This design was run with a modified .lib file in place of the original IHP SG13G2 PDK's. Gate delays, capacitances and power were changed (see the excerpt below), so these are not the results of the original IHP SG13G2. The PDK's .lef, .gds and wire RC files are unchanged.

### src/rtl/fetch_pkg.sv
// Shared types and address-split helpers for the instruction-fetch stage.
// Every width below is derived from the fetch_unit parameters, so the stage can be resized from its parameter list alone.
package fetch_pkg;

   typedef enum logic [1:0] {
      RUN  = 2'd0,
      REQ  = 2'd1,
      WAIT = 2'd2
   } fetch_state_t;

   localparam logic [15:0] RESET_PC_DEFAULT = 16'h0000;

   function automatic int byte_off_w(input int instr_w);
      return $clog2(instr_w / 8);
   endfunction

   function automatic int word_off_w(input int line_words);
      return $clog2(line_words);
   endfunction

   function automatic int index_w(input int cache_lines);
      return $clog2(cache_lines);
   endfunction

   function automatic int tag_w(input int addr_w, input int instr_w,
                                input int line_words, input int cache_lines);
      return addr_w - byte_off_w(instr_w) - word_off_w(line_words) - index_w(cache_lines);
   endfunction

endpackage

### src/rtl/icache_array.sv
// Direct-mapped line store: combinational read port, one synchronous write port.
// Only the valid bits are cleared by reset; tag and data need no reset.
module icache_array
   import fetch_pkg::*;
#(
   parameter int CACHE_LINES = 8,
   parameter int TAG_W       = 10,
   parameter int LINE_W      = 64,
   localparam int IDX_W      = index_w(CACHE_LINES)
) (
   input  logic              clk,
   input  logic              reset,
   input  logic [IDX_W-1:0]  rd_idx,
   output logic [LINE_W-1:0] rd_line,
   output logic [TAG_W-1:0]  rd_tag,
   output logic              rd_valid,
   input  logic              wr_en,
   input  logic [IDX_W-1:0]  wr_idx,
   input  logic [TAG_W-1:0]  wr_tag,
   input  logic [LINE_W-1:0] wr_line
);

   logic [CACHE_LINES-1:0] valid_q;
   logic [TAG_W-1:0]       tag_q  [CACHE_LINES];
   logic [LINE_W-1:0]      data_q [CACHE_LINES];

   always_ff @(posedge clk) begin
      if (reset) begin
         valid_q <= '0;
      end else if (wr_en) begin
         valid_q[wr_idx] <= 1'b1;
      end
   end

   always_ff @(posedge clk) begin
      if (wr_en) begin
         tag_q[wr_idx]  <= wr_tag;
         data_q[wr_idx] <= wr_line;
      end
   end

   assign rd_valid = valid_q[rd_idx];
   assign rd_tag   = tag_q[rd_idx];
   assign rd_line  = data_q[rd_idx];

endmodule

### src/rtl/fetch_unit.sv
// Fetch stage with a direct-mapped icache: 1-cycle hit latency, miss refill via valid/ready request plus single-beat response.
// stall holds the PC and IF/ID but never blocks a refill; FETCH_PERF_CNT_EN adds perf_hits/perf_misses counters.
module fetch_unit
   import fetch_pkg::*;
#(
   parameter int ADDR_W      = 16,
   parameter int INSTR_W     = 16,
   parameter int LINE_WORDS  = 4,
   parameter int CACHE_LINES = 8,
   parameter logic [ADDR_W-1:0] RESET_PC = ADDR_W'(RESET_PC_DEFAULT)
) (
   input  logic                          clk,
   input  logic                          reset,
   input  logic [ADDR_W-1:0]             branch_target,
   input  logic                          pc_src,
   input  logic                          stall,
   output logic                          mem_req_valid,
   output logic [ADDR_W-1:0]             mem_req_addr,
   input  logic                          mem_req_ready,
   input  logic                          mem_resp_valid,
   input  logic [LINE_WORDS*INSTR_W-1:0] mem_resp_line,
   output logic                          fetch_valid,
   output logic [INSTR_W-1:0]            fetch_instr,
   output logic [ADDR_W-1:0]             fetch_pc_plus,
   output logic                          hit
`ifdef FETCH_PERF_CNT_EN
   ,
   output logic [31:0]                   perf_hits,
   output logic [31:0]                   perf_misses
`endif
);

   localparam int BO_W   = byte_off_w(INSTR_W);
   localparam int WO_W   = word_off_w(LINE_WORDS);
   localparam int IDX_W  = index_w(CACHE_LINES);
   localparam int TAG_W  = tag_w(ADDR_W, INSTR_W, LINE_WORDS, CACHE_LINES);
   localparam int OFF_W  = BO_W + WO_W;
   localparam int LINE_W = LINE_WORDS * INSTR_W;
   localparam logic [ADDR_W-1:0] PC_INC    = ADDR_W'(INSTR_W / 8);
   localparam logic [ADDR_W-1:0] LINE_MASK = ~((ADDR_W'(1) << OFF_W) - ADDR_W'(1));

   fetch_state_t        state, state_nxt;
   logic [ADDR_W-1:0]   pc;
   logic [ADDR_W-1:0]   pend_pc;
   logic                pend_vld;
   logic [WO_W-1:0]     pc_word;
   logic [IDX_W-1:0]    pc_idx;
   logic [TAG_W-1:0]    pc_tag;
   logic [LINE_W-1:0]   rd_line;
   logic [TAG_W-1:0]    rd_tag;
   logic                rd_valid;
   logic [INSTR_W-1:0]  cur_instr;
   logic                fill_en;
   logic                advance;

   assign pc_word   = pc[BO_W +: WO_W];
   assign pc_idx    = pc[OFF_W +: IDX_W];
   assign pc_tag    = pc[ADDR_W-1 -: TAG_W];
   assign hit       = rd_valid && (rd_tag == pc_tag);
   assign cur_instr = rd_line[pc_word*INSTR_W +: INSTR_W];
   assign advance   = (state == RUN) && !pc_src && !stall && hit;

   icache_array #(
      .CACHE_LINES (CACHE_LINES),
      .TAG_W       (TAG_W),
      .LINE_W      (LINE_W)
   ) u_icache (
      .clk      (clk),
      .reset    (reset),
      .rd_idx   (pc_idx),
      .rd_line  (rd_line),
      .rd_tag   (rd_tag),
      .rd_valid (rd_valid),
      .wr_en    (fill_en),
      .wr_idx   (pc_idx),
      .wr_tag   (pc_tag),
      .wr_line  (mem_resp_line)
   );

   always_ff @(posedge clk) begin
      if (reset) begin
         state <= RUN;
      end else begin
         state <= state_nxt;
      end
   end

   // A stalled miss stays in RUN so the held IF/ID contents remain valid.
   always_comb begin
      state_nxt = state;
      case (state)
         RUN:     if (!pc_src && !stall && !hit) state_nxt = REQ;
         REQ:     if (mem_req_ready) state_nxt = WAIT;
         WAIT:    if (mem_resp_valid) state_nxt = RUN;
         default: state_nxt = RUN;
      endcase
   end

   always_comb begin
      mem_req_valid = 1'b0;
      mem_req_addr  = '0;
      fill_en       = 1'b0;
      case (state)
         REQ: begin
            mem_req_valid = 1'b1;
            mem_req_addr  = pc & LINE_MASK;
         end
         WAIT:    fill_en = mem_resp_valid;
         default: ;
      endcase
   end

   always_ff @(posedge clk) begin
      if (reset) begin
         pc            <= RESET_PC;
         pend_vld      <= 1'b0;
         pend_pc       <= '0;
         fetch_valid   <= 1'b0;
         fetch_instr   <= '0;
         fetch_pc_plus <= '0;
      end else if (state == RUN) begin
         if (pc_src) begin
            pc          <= branch_target;
            fetch_valid <= 1'b0;
         end else if (!stall) begin
            if (hit) begin
               fetch_valid   <= 1'b1;
               fetch_instr   <= cur_instr;
               fetch_pc_plus <= pc + PC_INC;
               pc            <= pc + PC_INC;
            end else begin
               fetch_valid <= 1'b0;
            end
         end
      end else begin
         // The refill always completes; redirects seen meanwhile are parked until RUN.
         fetch_valid <= 1'b0;
         if (pc_src) begin
            pend_vld <= 1'b1;
            pend_pc  <= branch_target;
         end
         if (state == WAIT && mem_resp_valid) begin
            if (pc_src) begin
               pc <= branch_target;
            end else if (pend_vld) begin
               pc <= pend_pc;
            end
            pend_vld <= 1'b0;
         end
      end
   end

`ifdef FETCH_PERF_CNT_EN
   always_ff @(posedge clk) begin
      if (reset) begin
         perf_hits   <= '0;
         perf_misses <= '0;
      end else begin
         if (advance) perf_hits <= perf_hits + 32'd1;
         if (state == RUN && state_nxt == REQ) perf_misses <= perf_misses + 32'd1;
      end
   end
`endif

endmodule

### config.mk
export PLATFORM = ihp-sg13g2
export DESIGN_NAME = fetch_unit
export DESIGN_NICKNAME = d
export VERILOG_FILES = /design/src/rtl/fetch_pkg.sv /design/src/rtl/icache_array.sv /design/src/rtl/fetch_unit.sv
export SDC_FILE = /design/constraint.sdc
export NUM_CORES = 1
export LEC_CHECK = 0
export ABC_AREA = 0
export BUFFER_PORTS_ARGS = -buffer_cell sg13g2_buf_2
export CAP_MARGIN = 40
export CORE_ASPECT_RATIO = 0.6
export CORE_MARGIN = 22
export CORE_UTILIZATION = 30
export CTS_CLUSTER_DIAMETER = 100
export DETAILED_ROUTE_END_ITERATION = 10
export GPL_TIMING_DRIVEN = 1
export LIB_FILES = /design/modified/sg13g2_stdcell_typ_1p20V_25C.lib
export SLEW_MARGIN = 10
export SYNTH_ARGS = -nofsm -noshare
export SYNTH_HDL_FRONTEND = slang
export SYNTH_SLANG_ARGS = --single-unit
### constraint.sdc
create_clock -name clk -period 1 [get_ports clk]
set_input_delay 0 -clock clk [delete_from_list [all_inputs] [get_ports clk]]
set_output_delay 0 -clock clk [all_outputs]
set_load 0.02 [all_outputs]
### ihp-sg13g2_excerpts/config.mk
# From ihp-sg13g2/config.mk (excerpt)
# The design's config.mk overrides what is set with ?=.
export DONT_USE_CELLS += \
sg13g2_lgcp_1 \
sg13g2_sighold \
sg13g2_slgcp_1 \
sg13g2_dfrbp_2
export CORE_MARGIN ?= 17.5
export PLACE_DENSITY ?= 0.65
export MIN_ROUTING_LAYER    ?= Metal2
export MAX_ROUTING_LAYER    ?= Metal5
### ihp-sg13g2_excerpts/tech.lef
# From ihp-sg13g2/lef/sg13g2_tech.lef (excerpt)
LAYER Metal1
  TYPE ROUTING ;
  DIRECTION HORIZONTAL ;
  PITCH 0.42 ;
  WIDTH 0.16 ;
END Metal1
LAYER Metal2
  TYPE ROUTING ;
  DIRECTION VERTICAL ;
  PITCH 0.48 ;
  WIDTH 0.20 ;
END Metal2
LAYER Metal3
  TYPE ROUTING ;
  DIRECTION HORIZONTAL ;
  PITCH 0.42 ;
  WIDTH 0.20 ;
END Metal3
LAYER Metal4
  TYPE ROUTING ;
  DIRECTION VERTICAL ;
  PITCH 0.48 ;
  WIDTH 0.20 ;
END Metal4
LAYER Metal5
  TYPE ROUTING ;
  DIRECTION HORIZONTAL ;
  PITCH 0.42 ;
  WIDTH 0.20 ;
END Metal5
# From ihp-sg13g2/lef/sg13g2_stdcell.lef (excerpt)
SITE CoreSite
  CLASS CORE ;
  SIZE 0.48 BY 3.78 ;
END CoreSite
### ihp-sg13g2_excerpts/setRC.tcl
# From ihp-sg13g2/setRC.tcl (excerpt)
# kohm/um and pF/um, for estimates until the routed wires are extracted.
set_layer_rc -layer Metal2 -resistance 2.53519E-03 -capacitance 1.69121E-04
set_layer_rc -layer Metal3 -resistance 1.54329E-03 -capacitance 1.82832E-04
set_layer_rc -layer Metal4 -resistance 6.31424E-04 -capacitance 1.66454E-04
set_layer_rc -layer Metal5 -resistance 6.84051E-04 -capacitance 8.57431E-05
set_wire_rc -signal -resistance 2.07259E-03 -capacitance 1.73072E-04
set_wire_rc -clock -resistance 2.48603E-03 -capacitance 1.44812E-04
### ihp-sg13g2_excerpts/modified/cells.lib
/* modified .lib: these are not the original PDK's values */
/* An excerpt, not the whole library; the values are the modified ones that the flow read. It holds,
   for a selection of cell families, the type with the most total area after synthesis of the first
   run. Some cells of the worst setup path after layout of the first run are included. Some of that
   path's arcs have their delay table, with only the index points near the path's slews and loads.
   Where several tables fit an arc's edges, the slowest sets its delay; tables that set no delay on
   this path are left out. The other tables are samples, cut to their first index points. Everything
   else is left out. */
/* /design/modified/sg13g2_stdcell_typ_1p20V_25C.lib (modified) */
library (sg13g2_stdcell_typ_1p20V_25C) {
  delay_model : table_lookup;
  capacitive_load_unit (1,pf);
  leakage_power_unit : "1pW";
  time_unit : "1ns";
  voltage_unit : "1V";
  nom_voltage : 1.2;
  power_lut_template (POWER_7x7ds1) {
    variable_1 : input_transition_time;
    variable_2 : total_output_net_capacitance;
  }
  lu_table_template (TIMING_DELAY_7x7ds1) {
    variable_1 : input_net_transition;
    variable_2 : total_output_net_capacitance;
  }
  power_lut_template (passive_POWER_7x1ds1) {
    variable_1 : input_transition_time;
  }
  cell (sg13g2_a21oi_1) {
    area : 9.072;
    cell_leakage_power : 46.9356;
    pin (Y) {
      direction : "output";
      function : "!((A1*A2)+B1)";
      max_capacitance : 0.3;
    }
    pin (A1) {
      direction : "input";
      capacitance : 0.00253169;
    }
    pin (A2) {
      direction : "input";
      capacitance : 0.00256157;
    }
    pin (B1) {
      direction : "input";
      capacitance : 0.00241776;
    }
  }
  cell (sg13g2_a221oi_1) {
    area : 14.5152;
    pin (Y) {
      direction : "output";
      function : "!((A1*A2)+(B1*B2)+C1)";
      max_capacitance : 0.3;
      timing () {
        related_pin : "A1";
        timing_sense : negative_unate;
        timing_type : combinational;
        when : "(A2 * B1 * !B2 * !C1)";
        cell_rise (TIMING_DELAY_7x7ds1) {
          index_1 ("0.0186, 0.0966");
          index_2 ("0.001, 0.0234");
          values ( \
            "0.0864999, 0.248954", \
            "0.109461, 0.273618" \
          );
        }
      }
    }
    pin (A1) {
      direction : "input";
      capacitance : 0.0024919;
    }
    pin (A2) {
      direction : "input";
      capacitance : 0.00252207;
    }
    pin (B1) {
      direction : "input";
      capacitance : 0.00245661;
    }
    pin (B2) {
      direction : "input";
      capacitance : 0.0025373;
    }
    pin (C1) {
      direction : "input";
      capacitance : 0.00239896;
    }
  }
  cell (sg13g2_and2_1) {
    area : 9.072;
    cell_leakage_power : 61.9245;
    pin (X) {
      direction : "output";
      function : "(A*B)";
      max_capacitance : 0.3;
      timing () {
        related_pin : "A";
        timing_sense : positive_unate;
        timing_type : combinational;
        cell_rise (TIMING_DELAY_7x7ds1) {
          index_1 ("0.0186, 0.0966, 0.174");
          index_2 ("0.001, 0.0234");
          values ( \
            "0.0444193, 0.0905049", \
            "0.0659864, 0.112724", \
            "0.0801394, 0.127431" \
          );
        }
      }
    }
    pin (A) {
      direction : "input";
      capacitance : 0.00195777;
    }
    pin (B) {
      direction : "input";
      capacitance : 0.00195281;
    }
  }
  cell (sg13g2_buf_1) {
    area : 7.2576;
    cell_leakage_power : 51.849;
    pin (X) {
      direction : "output";
      function : "A";
      max_capacitance : 0.3;
      internal_power () {
        related_pin : "A";
        rise_power (POWER_7x7ds1) {
          index_1 ("0.0186, 0.0966");
          index_2 ("0.001, 0.0234");
          values ( \
            "0.00485726, 0.00520576", \
            "0.00462659, 0.00491224" \
          );
        }
      }
    }
    pin (A) {
      direction : "input";
      capacitance : 0.00153911;
    }
  }
  cell (sg13g2_buf_2) {
    area : 9.072;
    pin (X) {
      direction : "output";
      function : "A";
      max_capacitance : 0.6;
      timing () {
        related_pin : "A";
        timing_sense : positive_unate;
        timing_type : combinational;
        cell_rise (TIMING_DELAY_7x7ds1) {
          index_1 ("0.0186, 0.0966, 0.174, 0.3294");
          index_2 ("0.001, 0.0468, 0.078");
          values ( \
            "0.0325196, 0.0731972, 0.0985809", \
            "0.0542349, 0.0955393, 0.120895", \
            "0.0682851, 0.110449, 0.135844", \
            "0.0886194, 0.133236, 0.158217" \
          );
        }
      }
    }
    pin (A) {
      direction : "input";
      capacitance : 0.0017811;
    }
  }
  cell (sg13g2_dfrbpq_1) {
    area : 48.9888;
    cell_leakage_power : 275.679;
    pin (Q) {
      direction : "output";
      function : "IQ";
      max_capacitance : 0.3;
      timing () {
        related_pin : "CLK";
        timing_sense : non_unate;
        timing_type : rising_edge;
        cell_rise (TIMING_DELAY_7x7ds1) {
          index_1 ("0.0186, 0.0966");
          index_2 ("0.001, 0.0234");
          values ( \
            "0.0969134, 0.137365", \
            "0.120207, 0.161015" \
          );
        }
      }
    }
    pin (CLK) {
      direction : "input";
      capacitance : 0.00191108;
      internal_power () {
        rise_power (passive_POWER_7x1ds1) {
          index_1 ("0.0186, 0.0966");
          values ( \
            "0.0138085, 0.0133256" \
          );
        }
      }
    }
    pin (D) {
      direction : "input";
      capacitance : 0.000979538;
    }
    pin (RESET_B) {
      direction : "input";
      capacitance : 0.0035098;
    }
    ff (IQ,IQN) {
      clear : "RESET_B'";
      clocked_on : "CLK";
      next_state : "D";
    }
  }
  cell (sg13g2_inv_1) {
    area : 5.4432;
    cell_leakage_power : 49.7725;
    pin (Y) {
      direction : "output";
      function : "!(A)";
      max_capacitance : 0.3;
      timing () {
        related_pin : "A";
        timing_sense : negative_unate;
        timing_type : combinational;
        cell_rise (TIMING_DELAY_7x7ds1) {
          index_1 ("0.0186, 0.0966, 0.174");
          index_2 ("0.001, 0.0234, 0.039");
          values ( \
            "0.0106936, 0.0441464, 0.0666312", \
            "0.0207134, 0.0662371, 0.0896178", \
            "0.0257188, 0.0837356, 0.109843" \
          );
        }
      }
    }
    pin (A) {
      direction : "input";
      capacitance : 0.00200722;
    }
  }
  cell (sg13g2_mux2_1) {
    area : 18.144;
    cell_leakage_power : 155.194;
    pin (X) {
      direction : "output";
      function : "(!S*A0)+(S*A1)";
      max_capacitance : 0.3;
      internal_power () {
        related_pin : "S";
        rise_power (POWER_7x7ds1) {
          index_1 ("0.0186, 0.0966, 0.174");
          index_2 ("0.001, 0.0234, 0.039");
          values ( \
            "0.00626297, 0.00652559, 0.00654456", \
            "0.00619995, 0.00644924, 0.00648954", \
            "0.00617842, 0.00637886, 0.00642137" \
          );
        }
      }
    }
    pin (A0) {
      direction : "input";
      capacitance : 0.00275274;
    }
    pin (A1) {
      direction : "input";
      capacitance : 0.00285576;
    }
    pin (S) {
      direction : "input";
      capacitance : 0.00499981;
    }
  }
  cell (sg13g2_mux4_1) {
    area : 38.1024;
    pin (X) {
      direction : "output";
      function : "(A0*(!S0*!S1))+(A1*(S0*!S1))+(A2*(!S0*S1))+(A3*(S0*S1))";
      max_capacitance : 0.3;
      timing () {
        related_pin : "S1";
        timing_sense : negative_unate;
        timing_type : combinational;
        when : "(A0 * !A2 * !S0)";
        cell_fall (TIMING_DELAY_7x7ds1) {
          index_1 ("0.0186, 0.0966, 0.174");
          index_2 ("0.001, 0.0234, 0.039");
          values ( \
            "0.0699205, 0.122021, 0.147651", \
            "0.092144, 0.143428, 0.169142", \
            "0.106258, 0.157239, 0.182708" \
          );
        }
      }
    }
    pin (A0) {
      direction : "input";
      capacitance : 0.00275458;
    }
    pin (A1) {
      direction : "input";
      capacitance : 0.00273214;
    }
    pin (A2) {
      direction : "input";
      capacitance : 0.00275324;
    }
    pin (A3) {
      direction : "input";
      capacitance : 0.00281438;
    }
    pin (S0) {
      direction : "input";
      capacitance : 0.00816629;
    }
    pin (S1) {
      direction : "input";
      capacitance : 0.00496787;
    }
  }
  cell (sg13g2_nand2_1) {
    area : 7.2576;
    cell_leakage_power : 36.5605;
    pin (Y) {
      direction : "output";
      function : "!(A*B)";
      max_capacitance : 0.3;
    }
    pin (A) {
      direction : "input";
      capacitance : 0.00210673;
    }
    pin (B) {
      direction : "input";
      capacitance : 0.00217403;
    }
  }
  cell (sg13g2_nand3_1) {
    area : 9.072;
    pin (Y) {
      direction : "output";
      function : "!(A*B*C)";
      max_capacitance : 0.3;
      timing () {
        related_pin : "C";
        timing_sense : negative_unate;
        timing_type : combinational;
        cell_fall (TIMING_DELAY_7x7ds1) {
          index_1 ("0.0186, 0.0966");
          index_2 ("0.001, 0.0234");
          values ( \
            "0.0371482, 0.125133", \
            "0.0538804, 0.145446" \
          );
        }
      }
    }
    pin (A) {
      direction : "input";
      capacitance : 0.00210223;
    }
    pin (B) {
      direction : "input";
      capacitance : 0.00219693;
    }
    pin (C) {
      direction : "input";
      capacitance : 0.00217479;
    }
  }
  cell (sg13g2_nor2_1) {
    area : 7.2576;
    cell_leakage_power : 46.4372;
    pin (Y) {
      direction : "output";
      function : "!(A+B)";
      max_capacitance : 0.3;
    }
    pin (A) {
      direction : "input";
      capacitance : 0.00240214;
    }
    pin (B) {
      direction : "input";
      capacitance : 0.00230606;
    }
  }
  cell (sg13g2_nor3_2) {
    area : 16.3296;
    pin (Y) {
      direction : "output";
      function : "!(A+B+C)";
      max_capacitance : 0.6;
      timing () {
        related_pin : "C";
        timing_sense : negative_unate;
        timing_type : combinational;
        cell_fall (TIMING_DELAY_7x7ds1) {
          index_1 ("0.0186, 0.0966, 0.174");
          index_2 ("0.001, 0.0468");
          values ( \
            "0.0190667, 0.0652838", \
            "0.0377497, 0.105671", \
            "0.0473198, 0.135891" \
          );
        }
      }
    }
    pin (A) {
      direction : "input";
      capacitance : 0.00455016;
    }
    pin (B) {
      direction : "input";
      capacitance : 0.00454392;
    }
    pin (C) {
      direction : "input";
      capacitance : 0.00440176;
    }
  }
  cell (sg13g2_o21ai_1) {
    area : 9.072;
    cell_leakage_power : 46.8568;
    pin (Y) {
      direction : "output";
      function : "!((A1+A2)*B1)";
      max_capacitance : 0.3;
      timing () {
        related_pin : "A1";
        timing_sense : negative_unate;
        timing_type : combinational;
        cell_rise (TIMING_DELAY_7x7ds1) {
          index_1 ("0.0186, 0.0966, 0.174");
          index_2 ("0.001, 0.0234");
          values ( \
            "0.05481, 0.183374", \
            "0.0781856, 0.209946", \
            "0.0933849, 0.232687" \
          );
        }
      }
    }
    pin (A1) {
      direction : "input";
      capacitance : 0.00259609;
    }
    pin (A2) {
      direction : "input";
      capacitance : 0.00257226;
    }
    pin (B1) {
      direction : "input";
      capacitance : 0.00247142;
    }
  }
  cell (sg13g2_or4_1) {
    area : 14.5152;
    cell_leakage_power : 48.4025;
    pin (X) {
      direction : "output";
      function : "(A+B+C+D)";
      max_capacitance : 0.3;
      timing () {
        related_pin : "A";
        timing_sense : positive_unate;
        timing_type : combinational;
        cell_fall (TIMING_DELAY_7x7ds1) {
          index_1 ("0.0186, 0.0966");
          index_2 ("0.001, 0.0234");
          values ( \
            "0.15465, 0.226832", \
            "0.176383, 0.248548" \
          );
        }
      }
    }
    pin (A) {
      direction : "input";
      capacitance : 0.00212204;
    }
    pin (B) {
      direction : "input";
      capacitance : 0.00204766;
    }
    pin (C) {
      direction : "input";
      capacitance : 0.0020208;
    }
    pin (D) {
      direction : "input";
      capacitance : 0.00195348;
    }
  }
  cell (sg13g2_tiehi) {
    area : 7.2576;
    cell_leakage_power : 44.7109;
    pin (L_HI) {
      direction : "output";
      function : "1";
    }
  }
  cell (sg13g2_xnor2_1) {
    area : 14.5152;
    cell_leakage_power : 122.703;
    pin (Y) {
      direction : "output";
      function : "!(A^B)";
      max_capacitance : 0.3;
      timing () {
        related_pin : "B";
        timing_sense : non_unate;
        timing_type : combinational;
        cell_rise (TIMING_DELAY_7x7ds1) {
          index_1 ("0.0186, 0.0966");
          index_2 ("0.001, 0.0234");
          values ( \
            "0.042426, 0.162189", \
            "0.0678952, 0.194601" \
          );
        }
      }
    }
    pin (A) {
      direction : "input";
      capacitance : 0.00550935;
    }
    pin (B) {
      direction : "input";
      capacitance : 0.00498654;
    }
  }
}
(results with the modified .lib)
Yosys cells after proc, flatten, opt, wreduce, memory -nomap -nowiden. Memories as Yosys holds them, arrays and structs flattened. A register that Yosys moved wholly into a read port is not among the register bits. Cells that the tools add are included. Widths: inputs -> output; s select.

Add/subtract/negate cells: 1. Order comparisons: 2. Eq/ne operators: 8. Shift operators: 1. Mux-type cells: 27. Bitwise operators: 4. Reductions and logical operators: 18.

Operators by type and width (number): $mux 16 (8); $shiftx 64x7->16 (1); $add 16x2->16 const B (1); $mux 3 (4); $eq 10x10->1 (1); $mux 1 (9); $or 8x8->8 (1); $reduce_and 4->1 (2); $mux 2 (3); $ne 2x2->1 const B (3); $ne 3x3->1 const B (2); $pmux 2 s3 (1); $logic_and 1x1->1 (5); $lt 3x4->1 const B (1); $reduce_and 2->1 (2); $reduce_bool 2->1 (2); $bmux 1 s3 (1); $demux 1 s3 (1); $ge 3x1->1 const B (1); $logic_not 1->1 (3); $not 1->1 (3); $reduce_and 3->1 (1); $reduce_bool 3->1 (1); $reduce_or 3->1 (1); other kinds (3) (3).

Bits in registers: 76. Bits in writable memories: 592. Input bits: 86. Output and inout port bits: 51. Word-level logic and storage cells: 71. Memories: 2.

Memories: u_icache.data_q (depth 8, bits a word 64, read ports 1, clocked after Yosys merged registers in 1, wr ports 1, RTL line icache_array.sv:25) `logic [LINE_W-1:0] data_q [CACHE_LINES];`; u_icache.tag_q (depth 8, bits a word 10, read ports 1, clocked after Yosys merged registers in 1, wr ports 1, RTL line icache_array.sv:24) `logic [TAG_W-1:0] tag_q [CACHE_LINES];`.

Depth between registers and ports, before layout. Gate-level depths: netlist of the first run.

Depth after elaboration: 9. Gate-level depth with buffers: 12. Mapped depth without buffers: 7.

Modules after synthesis. From an unflattened synthesis of the first run, not the netlist that was laid out.

Cell total of the unflattened synthesis: 2136. Area total of the unflattened synthesis: 58358.2 um^2.

By module, submodules not included: icache_array (instances 1, cells an instance 1651, area each 50585.5 um^2, seq. area each 29393.3 um^2); fetch_unit (instances 1, cells an instance 485, area each 7772.8 um^2, seq. area each 3331.2 um^2).

Worst setup path before layout of the first run. No wires, ideal clock.

Path kind: reg-to-reg. Start: reg with a tool-made name. End: reg with a tool-made name. Library setup time: 75 ps. Arrival: 949 ps. Required time: 925 ps. Setup slack: -24 ps. Cell stages (with the launch flop): 13. Path buffers: 5. Period minus slack after synthesis: 1024 ps. Cells stage by stage: dfrbpq_1 buf_16 buf_16 mux2_1 mux4_1 xnor2_1 nand4_1 buf_4 or4_1 buf_4 buf_8 a221oi_1 nor3_2.

Cells and area after synthesis of the first run, for the excerpt's cell types.
Cells by type: dfrbpq_1 (number 671, total area 32871.5 um^2); mux2_1 (number 640, total area 11612.2 um^2); mux4_1 (number 174, total area 6629.8 um^2); buf_1 (number 177, total area 1284.6 um^2); buf_2 (number 62, total area 562.5 um^2); nand2_1 (number 73, total area 529.8 um^2); a21oi_1 (number 54, total area 489.9 um^2); nor2_1 (number 53, total area 384.7 um^2); xnor2_1 (number 22, total area 319.3 um^2); nor3_2 (number 15, total area 244.9 um^2); a221oi_1 (number 16, total area 232.2 um^2); and2_1 (number 19, total area 172.4 um^2); o21ai_1 (number 10, total area 90.7 um^2); nand3_1 (number 9, total area 81.6 um^2); inv_1 (number 13, total area 70.8 um^2); or4_1 (number 3, total area 43.5 um^2); tiehi (number 1, total area 7.3 um^2); other types (22) (number 120, total area 1525.7 um^2); all cells (number 2132, total area 57153.4 um^2).

Slew, load and delay along the final worst setup path of the first run. Extracted parasitics: loads include the wires, and delays are computed at the effective capacitance, not at the whole load.

Path kind: reg-to-reg. Launch clock arrival: 0.1670 ns.

Arcs: dfrbpq_1 (pins CLK -> Q, edges rise -> rise, input wire delay 0.0000 ns, input transition 0.0130 ns, load capacitance 0.0119 pF, cell delay 0.1148 ns, arrival at the output 0.2818 ns); buf_4 (pins A -> X, edges rise -> rise, input wire delay 0.0002 ns, input transition 0.0354 ns, load capacitance 0.0570 pF, cell delay 0.0716 ns, arrival at the output 0.3535 ns); buf_2 (pins A -> X, edges rise -> rise, input wire delay 0.0007 ns, input transition 0.0419 ns, load capacitance 0.0756 pF, cell delay 0.1018 ns, arrival at the output 0.4560 ns); mux4_1 (pins S1 -> X, edges rise -> fall, input wire delay 0.0004 ns, input transition 0.0929 ns, load capacitance 0.0077 pF, cell delay 0.1063 ns, arrival at the output 0.5627 ns); mux2_1 (pins A0 -> X, edges fall -> fall, input wire delay 0.0001 ns, input transition 0.0331 ns, load capacitance 0.0057 pF, cell delay 0.0771 ns, arrival at the output 0.6399 ns); xnor2_1 (pins B -> Y, edges fall -> rise, input wire delay 0.0000 ns, input transition 0.0270 ns, load capacitance 0.0031 pF, cell delay 0.0566 ns, arrival at the output 0.6966 ns); nand3_1 (pins C -> Y, edges rise -> fall, input wire delay 0.0000 ns, input transition 0.0510 ns, load capacitance 0.0096 pF, cell delay 0.0783 ns, arrival at the output 0.7749 ns); or4_1 (pins A -> X, edges fall -> fall, input wire delay 0.0001 ns, input transition 0.0677 ns, load capacitance 0.0107 pF, cell delay 0.1995 ns, arrival at the output 0.9745 ns); buf_1 (pins A -> X, edges fall -> fall, input wire delay 0.0002 ns, input transition 0.0542 ns, load capacitance 0.0059 pF, cell delay 0.0463 ns, arrival at the output 1.0210 ns); buf_2 (pins A -> X, edges fall -> fall, input wire delay 0.0001 ns, input transition 0.0166 ns, load capacitance 0.0144 pF, cell delay 0.0452 ns, arrival at the output 1.0663 ns); a221oi_1 (pins A1 -> Y, edges fall -> rise, input wire delay 0.0002 ns, input transition 0.0197 ns, load capacitance 0.0062 pF, cell delay 0.1244 ns, arrival at the output 1.1909 ns); buf_2 (pins A -> X, edges rise -> rise, input wire delay 0.0001 ns, input transition 0.1166 ns, load capacitance 0.0073 pF, cell delay 0.0635 ns, arrival at the output 1.2545 ns); nor3_2 (pins C -> Y, edges rise -> fall, input wire delay 0.0001 ns, input transition 0.0178 ns, load capacitance 0.0026 pF, cell delay 0.0204 ns, arrival at the output 1.2750 ns).

Arrival: 1.2750 ns. Required time: 1.0922 ns. Setup slack: -0.1829 ns.

(results with the modified .lib)
==> impl_metrics.json, run 1 <==
{
  "clock-root-buffer": "buf_16",
  "gr-usage-all-layers_pct": 6.40,
  "initial_core_util_pct": 30.2,
  "required_ns": 1.09,
  "drv_cap": 0,
  "io_buffers": 133,
  "violations": "fanout limit, setup timing",
  "placed_cell_area_mm2": 0.0642,
  "slowest_stage": "or4_1",
  "io_pins": 137,
  "max_slew_margin_pct": 90.3,
  "drv_slew": 0,
  "nWellTaps": 0,
  "synthesis.area_mm2": 0.0572,
  "nNetsFinal": 3390,
  "antenna_found_initial": 4,
  "power_switching_share_pct": 12.8,
  "drc": 0,
  "power_frac_seq_pct": 65.8,
  "yosysSeqAreaShare_pct": 57.5,
  "min_path_cells": 4,
  "cp.arrival_ns": 1.28,
  "setup_ws_ns": -0.183,
  "final.setup.tns_ns": -5.94,
  "path_cells": "buf_4 > buf_2 > mux4_1 > mux2_1 > xnor2_1 > nand3_1 > or4_1 > buf_1 > buf_2 > a221oi_1 > buf_2 > nor3_2",
  "grt_max_degree": 17,
  "syn_inst": 2132,
  "p_per_area_mw_per_mm2": 1050,
  "dp_slack_ns": -0.264,
  "design_area_mm2": 0.0716,
  "gp_congestion": 0.509,
  "cts-htree-levels": 4,
  "startpoint_type": "flip-flop",
  "path_buf_inv": 5,
  "ys.flop_type": "dfrbpq_1",
  "wl_um": 116000,
  "fmax_ghz": 0.845,
  "nFillCells": 11200,
  "num_vias": 18800,
  "grt-ovfl-total": 0,
  "syn_area_per_cell_um2": 26.8,
  "p_int_uw": 65300,
  "p_leak_uw": 5.85,
  "die_y_um": 382,
  "synth-seq-cells": 671,
  "critical-path-max-stage-delay_ns": 0.20,
  "areaGrowthSynthToFinish_pct": 25.3,
  "synth_top_cell_by_area": "dfrbpq_1",
  "path_class": "reg -> reg",
  "cts_tree": "built",
  "p_switching_uw": 9600,
  "grt_pass1_wl_um": 171000,
  "die_w_um": 607,
  "layout-drive-gt1-share_pct": 15.0,
  "critPathCaptureType": "flip-flop",
  "finalHoldViolCount": 0,
  "hold_slack_ns": 0.152,
  "pwr-share-clk_pct": 27.6,
  "worst-slew-pin-transition_ns": 0.242,
  "cp_max_fo": 8,
  "clock_latency_ns": 0.17,
  "clkSinkCount": 671,
  "vias_per_cell": 5.68,
  "path_depth": 12,
  "status": "complete, but fails checks",
  "ys_types": 39,
  "period_needed_ns": 1.18,
  "yosys_warnings": 1,
  "wl_per_cell_um": 35.1,
  "clkTransAtPathRegs_ns": 0.01,
  "ant_nets": 0,
  "crit_top_cell": "buf_2",
  "first_iter_violations": 584,
  "firstDrtPassIters": 4,
  "fin_crit_sh_pct": 118,
  "core_region_area_mm2": 0.189,
  "reg2reg_depth": 12,
  "dp_hpwl_um": 89700,
  "grt_pass1_vias": 21700,
  "critical_path.top_delay_family": "buffers and inverters",
  "rsz0062_at_grt": "true",
  "drv_fanout": 1,
  "yosysMostFrequentCell": "dfrbpq_1",
  "combPwrFrac_pct": 6.7,
  "synth_commonest_cells": "671 x dfrbpq_1, 640 x mux2_1, 177 x buf_1",
  "ir_worst_vdd_mv": 16.8,
  "yosysTopAreaCellShare_pct": 57.5,
  "setup_viol": 53,
  "synthTopCellsByArea": "dfrbpq_1 58%, mux2_1 20%, mux4_1 12%, buf_1 2.2%, buf_2 0.98%",
  "dieArea_mm2": 0.232,
  "cts_buffer_depth": 3,
  "cts_made_buffers": 101,
  "fin_skew_ns": 0.0140,
  "hp-class": "in -> reg",
  "rows": 89
}
-- final cells by class --
cell class / instances / area, um2 / share of cell area, %
diodes: 1 / 5.44 / 0.00760
clock buffers: 113 / 5130 / 7.16
clock inverters: 1 / 5.44 / 0.00760
inverters: 13 / 70.8 / 0.0988
multi-input cells: 1182 / 22000 / 30.7
flip-flops and latches: 671 / 32900 / 45.9
tie cells: 674 / 4890 / 6.83
repair buffers: 661 / 6640 / 9.27
-- kinds of logic (layout without fill, tap and decap cells) --
group / after synthesis / after routing / synth area share, %
DFF: 671 / 671 / 57.5
and+or+nand+nor: 255 / 255 / 3.98
buffers and inverters: 277 / 788 / 4.33
AOI/OAI and AO/OA: 88 / 88 / 1.59
other: 2 / 675 / 0.0254
xor gates and xnor gates: 24 / 24 / 0.610
muxes: 815 / 815 / 32.0
-- state kept, by name, summed over array words and instances (netlist names), named ones only --
| name | count |
|---|---|
| state | 2 |
| u_icache.tag_q | 80 |
| u_icache.data_q | 512 |
| fetch_valid | 1 |
| fetch_instr | 16 |
| pend_pc | 16 |
| pc | 16 |
| fetch_pc_plus | 16 |
| pend_vld | 1 |
| u_icache.valid_q | 8 |
-- final timing paths --
kind | endpoint | from | slack, ns
max | pc[13] | flip-flop | -0.18
min | pend_pc[15] | branch_target[15] | 0.15
max reg2reg | pc[13] | flip-flop | -0.18
min reg2reg | fetch_pc_plus[15] | fetch_pc_plus[15] | 0.18
-- timing repair --
action	4_1_cts	5_1_grt
gates resized for setup	90	38
setup endpoints to repair	254	310
hold buffers	88	0
pin swaps	40	11
setup buffers	12	4
endpoints found under the hold margin	545	0
-- worst reg2reg max path, stage by stage (launching register included) --
cell and delay (ns):
dfrbpq_1 0.11, buf_4 0.07, buf_2 0.10, mux4_1 0.11, mux2_1 0.08, xnor2_1 0.06, nand3_1 0.08, or4_1 0.20
buf_1 0.05, buf_2 0.05, a221oi_1 0.12, buf_2 0.06, nor3_2 0.02
-- per-stage QoR --
step	total power (uW)	std cells	util, %
CTS	75000	3312	37.7
global route	76600	3315	37.8
finish	74900	3316	37.8
detailed placement	54100	3099	33.9
global placement	54100	3099	33.9
floorplan	52600	2804	-
-- power groups by stage --
stage          combinational, uW  clock (uW)  sequential, uW
3_3_place_gp                4630           0           49400
4_1_cts                     4990       20800           49200
3_5_place_dp                4670           0           49400
5_1_grt                     5440       21800           49400
2_1_floorplan               3510           0           49100
6_report                    4980       20600           49200
-- layout by cell type (no fill, tap or decap), drive strengths merged, types with 2 or more instances in the layout --
cell type / synthesis / routed
nor3: 36 / 36
nand2b: 33 / 33
mux4: 174 / 174
nand2: 74 / 74
buf: 264 / 686
a221oi: 16 / 16
a22oi: 5 / 5
xor2: 2 / 2
dfrbpq: 671 / 671
nor4: 4 / 4
nor2: 54 / 54
inv: 13 / 14
o21ai: 10 / 10
dlygate4sd3: 0 / 88
nand4: 8 / 8
and2: 19 / 19
or4: 3 / 3
nor2b: 9 / 9
tiehi: 1 / 671
tielo: 1 / 3
or2: 3 / 3
mux2: 641 / 641
a21oi: 56 / 56
nand3: 9 / 9
xnor2: 22 / 22
-- metal layers --
layer   wire length (um)  track usage (%)
Metal3             64300             13.1
Metal5               193           0.0173
Metal4               483          0.00177
Metal2             51300             12.4
Note: power is estimated with default switching activity, not from simulation.
==> inputs of run 2 (changes only) <==
- SYNTH_HIERARCHICAL: not set -> 1
- clock period: 1 -> 1.35 ns (I/O delays scaled with it)
(results with the modified .lib)
==> run 2 against run 1 <==
  * Power shrank 27%
  * Count of clock-buffer cells in the layout is the same
  * Die area grew 1.9%
  * Worst hold slack gained 0.0086 ns
  * The flow finishes with violations (fanout limit)
  * Highest routed layer unchanged
  * Largest power group unchanged
  * Non-clock buffer count shrank 162
  * Sequential share of layout area grew 1.2 points
  * Area after synthesis grew 2.1%
  * Utilization shrank 1.9 points
  * Sequential power shrank 27%
  * Flip-flop and latch count shrank 3
  * Critical endpoint is now fetch_pc_plus[5]
  * Combinational power shrank 37%
  * Critical path type unchanged
==> impl_metrics.json, run 2 <==
{
  "cts-htree-levels": 4,
  "clock_latency_ns": 0.17,
  "largestRegisters": "u_icache/data_q: 512 flops, u_icache/tag_q: 80 flops",
  "required_ns": 1.44,
  "cp_max_fo": 8,
  "synthXorXnorAreaFrac_pct": 0.597,
  "drv_fanout": 1,
  "firstDrtPassIters": 4,
  "synth-seq-cells": 668,
  "slowest_stage": "mux4_1",
  "antenna_found_initial": 4,
  "drv_slew": 0,
  "r2r-start": "pc[5]",
  "rrSetupSlack_ns": 0.10,
  "clkSinkCount": 668,
  "yosysSeqAreaShare_pct": 56.1,
  "yosys.area_share.simple_pct": 3.31,
  "yosys_warnings": 4,
  "ant_nets": 0,
  "wl_um": 114000,
  "status": "complete, but fails checks",
  "reg2reg_depth": 14,
  "grt_max_degree": 17,
  "hp-class": "in -> reg",
  "synth_comb_area_leader": "multiplexers",
  "finalHoldViolCount": 0,
  "grt-ovfl-total": 0,
  "rows": 90,
  "ys_types": 37,
  "fin_crit_sh_pct": 92.5,
  "postLayoutCoreUtil_pct": 35.9,
  "io_pins": 137,
  "ys.flop_type": "dfrbpq_1",
  "final_common_cell": "mux2_1",
  "violations": "fanout limit",
  "largest_register": "u_icache/data_q",
  "cp.arrival_ns": 1.34,
  "num_vias": 18300,
  "startpoint_type": "flip-flop",
  "critical_path.top_delay_family": "buffers and inverters",
  "critPathCaptureType": "flip-flop",
  "setup_viol": 0,
  "rr_endpoint": "fetch_pc_plus[5]",
  "grt_pass1_wl_um": 168000,
  "max_slew_margin_pct": 87.8,
  "yosysTopAreaCellShare_pct": 56.1,
  "gr-usage-all-layers_pct": 6.18,
  "initial_core_util_pct": 30.1,
  "io_buffers": 133,
  "path_class": "reg -> reg",
  "muxShareOfSynthArea_pct": 31.7,
  "holdPathEnd": "pend_pc[10]",
  "layout.cells.most_common_list": "672 x mux2_1, 668 x tiehi, 667 x dfrbpq_1, 215 x buf_1, 195 x buf_2",
  "gp_congestion": 0.497,
  "wl_per_cell_um": 36.2,
  "yosysMostFrequentCell": "mux2_1",
  "die_y_um": 386,
  "cts_tree": "built",
  "path_cells": "buf_4 > buf_2 > mux4_1 > mux2_1 > xnor2_1 > nand4_1 > buf_1 > or4_1 > buf_2 > buf_1 > buf_2 > buf_1 > nand2b_1 > a21oi_1",
  "syn_inst": 2136,
  "die_w_um": 613,
  "min_path_cells": 4,
  "period_needed_ns": 1.25,
  "worst-slew-pin-transition_ns": 0.307,
  "synthTopCellsByArea": "dfrbpq_1 56%, mux2_1 21%, mux4_1 11%, buf_16 1.8%, buf_8 1.5%",
  "nWellTaps": 0,
  "layout-drive-gt1-share_pct": 10.2,
  "synth_compound_area_share_pct": 1.78,
  "hold_start": "branch_target[10]",
  "vias_per_cell": 5.78,
  "nNetsFinal": 3238,
  "fmax_ghz": 0.801,
  "dp_hpwl_um": 87800,
  "diodes": 0,
  "cts_made_buffers": 101,
  "final.setup.tns_ns": 0,
  "cts_buffer_depth": 3,
  "drv_cap": 0,
  "clkTransAtPathRegs_ns": 0.01,
  "drc": 0,
  "critical-path-max-stage-delay_ns": 0.15,
  "fin_skew_ns": 0.0110,
  "grt_pass1_vias": 21000,
  "areaGrowthSynthToFinish_pct": 19.0,
  "core_region_area_mm2": 0.194,
  "ir_worst_vdd_mv": 17.4,
  "clock-root-buffer": "buf_16",
  "path_buf_inv": 7,
  "p_leak_uw": 6.15,
  "p_per_area_mw_per_mm2": 782,
  "synth_top_cell_by_area": "dfrbpq_1",
  "syn_area_per_cell_um2": 27.3,
  "synthesis.area_mm2": 0.0584,
  "largest_reg_flops": 512,
  "dieArea_mm2": 0.237,
  "synth_commonest_cells": "672 x mux2_1, 668 x dfrbpq_1, 166 x mux4_1",
  "first_iter_violations": 601
}
[run 2: changes by cell type in the layout (fill, tap and decap cells not counted), moves of 15 or more]
| cell | before | now |
|---|---|---|
| a21oi_1 | 36 | 68 |
| a21oi_2 | 20 | 4 |
| buf_1 | 254 | 215 |
| buf_2 | 283 | 195 |
| buf_4 | 18 | 2 |
| mux2_1 | 640 | 672 |
| nand2_1 | 60 | 75 |
| nor2_1 | 49 | 33 |
| nor3_2 | 19 | 2 |
[run 2: routing by layer]
layer   GRT usage (%)  part of all wire (%)  vias to the layer above  routed length, um
Metal5              0                 0.045                        -                 51
Metal4              0                  0.43                        8                496
Metal3           12.2                    54                       88              61300
Metal2           12.5                    46                     8421              52600
Metal1              -                     -                     9773                  -
[run 2: cell type report]
type	instances	area [um2]
repair buffers	499	4780
flip-flops and latches	668	32700
tie cells	671	4870
multi-input cells	1192	21800
clock buffers	113	5130
clock inverters	1	10.9
fillers	11700	124000
inverters	19	103
[run 2: how the worst max path moves through the flow]
stage	start	to	slack, ns	cells after the start
2_1_floorplan	pc[5]	pc[7]	0.11	12
3_3_place_gp	pc[5]	fetch_pc_plus[5]	-0.004	11
3_5_place_dp	pc[5]	fetch_pc_plus[9]	-0.03	11
4_1_cts	pc[5]	fetch_pc_plus[9]	0.04	12
5_1_grt	pc[5]	fetch_instr[2]	-0.02	13
6_report	pc[5]	fetch_pc_plus[5]	0.10	14
[run 2: tightest hold or removal path, delay by kind of cell]
kind,cells,cell delay [ns]
AND/OR/NAND/NOR,1,0.02
AO/OA/AOI/OAI,1,0.04
buffers and inverters,2,0.25
[run 2: power breakdown]
part / internal [uW] / switching, uW
Clock: 10400 / 4950
Sequential: 35500 / 392
Combinational: 1650 / 1480
[run 2: logic make-up after synthesis]
logic type,after synthesis
mux,838
flops,668
xor+xnor,24
other cells,3
buf+inv,273
simple gates,226
compound gates,104
[run 2: metrics by stage]
step	instances	worst slack, ns	instance area [um2]	hold WS (ns)	total power [uW]
6_report	3163	0.101	69500	0.161	54300
5_1_grt	3163	-0.0178	69500	0.102	55500
4_1_cts	3160	0.0420	69400	0.0914	54400
3_5_place_dp	2957	-0.0320	62800	0.111	39000
3_3_place_gp	2957	-0.00449	62800	0.108	38900
2_1_floorplan	2804	0.113	63200	0.0668	38100
[run 2: repair_timing]
action                     CTS  global route
setup endpoints to repair   21            40
pin swaps                    1             2
setup buffers                2             3
hold endpoints to repair   546             0
hold buffers                87             0
resized for setup            0            11
==> inputs of run 3 (changes only) <==
- PLACE_DENSITY: not set -> 0.52
(results with the modified .lib)
==> run 3 against run 2 <==
  * The run still ends with fanout limit unresolved
  * Worst setup slack got worse by 0.0012 ns
  * Worst hold slack got worse by 0.049 ns
  * Sequential share of layout area decreased by 0.15 points
  * Non-clock buffer count increased by 16
  * Final cell count increased by 0.51%
  * Register-to-register slack about the same
  * Critical endpoint is now fetch_pc_plus[13]
==> impl_metrics.json, run 3 (synthesized netlist as in run 2, its figures left out) <==
{
  "fin_crit_sh_pct": 92.6,
  "postLayoutCoreUtil_pct": 36.0,
  "fin_skew_ns": 0.0130,
  "design_area_mm2": 0.0697,
  "metal4_length_um": 592,
  "reg2reg_depth": 12,
  "drv_fanout": 1,
  "cts_made_buffers": 101,
  "critical-path-max-stage-delay_ns": 0.21,
  "cts_tree": "built",
  "path_cells": "buf_4 > buf_2 > buf_2 > mux4_1 > mux2_1 > xnor2_1 > nand3_1 > or4_1 > buf_1 > buf_1 > nand2b_1 > a21oi_1",
  "period_needed_ns": 1.25,
  "nNetsFinal": 3254,
  "dp_hpwl_um": 95200,
  "rr_endpoint": "fetch_pc_plus[13]",
  "rsz0062_at_grt": "false",
  "drv_cap": 0,
  "final.setup.tns_ns": 0,
  "io_pins": 137,
  "power_switching_share_pct": 12.8,
  "status": "complete, but fails checks",
  "cts_buffer_depth": 3,
  "power_uw": 54500,
  "r2r-start": "pc[5]",
  "num_vias": 18500,
  "io_buffers": 133,
  "gp_congestion": 0.496,
  "areaGrowthSynthToFinish_pct": 19.4,
  "violations": "fanout limit",
  "startpoint_type": "flip-flop",
  "placed_cell_area_mm2": 0.0630,
  "clkTransAtPathRegs_ns": 0.01,
  "p_per_area_mw_per_mm2": 782,
  "largest_reg_flops": 512,
  "fmax_ghz": 0.800,
  "vias_per_cell": 5.81,
  "core_region_area_mm2": 0.194,
  "ir_worst_vdd_mv": 9.30,
  "endpoint": "fetch_pc_plus[13]",
  "crit_start": "pc[5]",
  "power_frac_seq_pct": 65.9,
  "clock-root-buffer": "buf_16",
  "p_int_uw": 47500,
  "grt_pass1_wl_um": 179000,
  "clock_latency_ns": 0.17,
  "path_depth": 12,
  "p_leak_uw": 6.12,
  "grt_max_degree": 17,
  "final_common_cell": "mux2_1",
  "antenna_found_initial": 0,
  "clkSinkCount": 668,
  "gr-usage-all-layers_pct": 6.66,
  "grt-ovfl-total": 0,
  "pwr-share-clk_pct": 28.2,
  "setup_viol": 0,
  "nWellTaps": 0,
  "layout-drive-gt1-share_pct": 11.1,
  "rrSetupSlack_ns": 0.1,
  "wl_metal2_um": 59300,
  "first_iter_violations": 509,
  "dp_slack_ns": 0.0166,
  "wl_um": 123000,
  "route.metal3.wl_um": 62900,
  "path_class": "reg -> reg",
  "cts-htree-levels": 4,
  "finalHoldViolCount": 0,
  "cp.arrival_ns": 1.34,
  "rows": 90,
  "diodes": 0,
  "wl_per_cell_um": 38.7,
  "dieArea_mm2": 0.237,
  "critical_path.top_delay_family": "buffers and inverters",
  "largestRegisters": "u_icache/data_q: 512 flops, u_icache/tag_q: 80 flops",
  "layout.cells.most_common_list": "670 x mux2_1, 668 x tiehi, 667 x dfrbpq_1, 223 x buf_2, 198 x buf_1",
  "required_ns": 1.44,
  "drc": 0,
  "path_buf_inv": 5,
  "drv_slew": 0,
  "initial_core_util_pct": 30.1,
  "critPathCaptureType": "flip-flop",
  "cp_max_fo": 7,
  "setup_ws_ns": 0.0999,
  "hp-class": "in -> reg",
  "firstDrtPassIters": 4,
  "p_switching_uw": 6950,
  "slowest_stage": "or4_1",
  "largest_register": "u_icache/data_q",
  "grt_pass1_vias": 21500,
  "combPwrFrac_pct": 6.0,
  "hold_start": "mem_resp_valid",
  "max_slew_margin_pct": 89.4,
  "die_w_um": 613,
  "worst-slew-pin-transition_ns": 0.267,
  "die_y_um": 386,
  "ant_nets": 0
}
## run 3: worst register-to-register path, delay by kind of cell (launching register included)
kind            cells  stage delay (ns)
mux                 2             0.22
buf+inv             5             0.37
flops               1             0.12
compound gates      1             0.06
simple gates        3             0.33
xor+xnor            1             0.06
## run 3: worst min-delay path by stage
stage / endpoint / cells after the start / slack [ns]
floorplan: pend_pc[0] / 2 / 0.07
global placement: pend_pc[12] / 3 / 0.11
detailed placement: pend_pc[7] / 3 / 0.11
CTS: pc[0] / 6 / 0.02
global route: pc[0] / 6 / 0.05
finish: pc[0] / 6 / 0.11
## run 3: stage by stage
stage | hold WS, ns | cells
floorplan | 0.0668 | 2804
global placement | 0.112 | 2972
detailed placement | 0.112 | 2972
CTS | 0.0241 | 3177
global route | 0.0540 | 3179
finish | 0.111 | 3179
## run 3: repair_timing
action	in CTS	in global routing
gates resized for setup	2	21
pin swaps	0	3
endpoints found under the hold margin	549	0
setup endpoints to repair	5	55
setup buffers	0	2
hold buffers	91	0
## run 3: area by class of cell
| class | instances | area (um2) |
|---|---|---|
| clock inverter | 1 | 10.9 |
| fill | 11700 | 124000 |
| tie | 671 | 4870 |
| timing repair buffer | 515 | 5000 |
| multi-input combinational | 1192 | 21800 |
| clock buffer | 113 | 5130 |
| inverter | 19 | 103 |
| sequential | 668 | 32700 |
## run 3: power by group through the flow
stage / clock network, uW / registers (uW) / logic, uW
2_1_floorplan: 0 / 35800 / 2260
3_3_place_gp: 0 / 36000 / 3070
3_5_place_dp: 0 / 36000 / 3110
4_1_cts: 15600 / 35900 / 3300
5_1_grt: 16300 / 35900 / 3610
6_report: 15300 / 35900 / 3250
## run 3: routing by layer
layer	vias to the layer above	GRT usage (%)	share of wire (%)
Metal5	-	0	0.12
Metal4	2	0.00701	0.48
Metal3	113	12.5	51
Metal2	8580	14.2	48
Metal1	9790	-	-
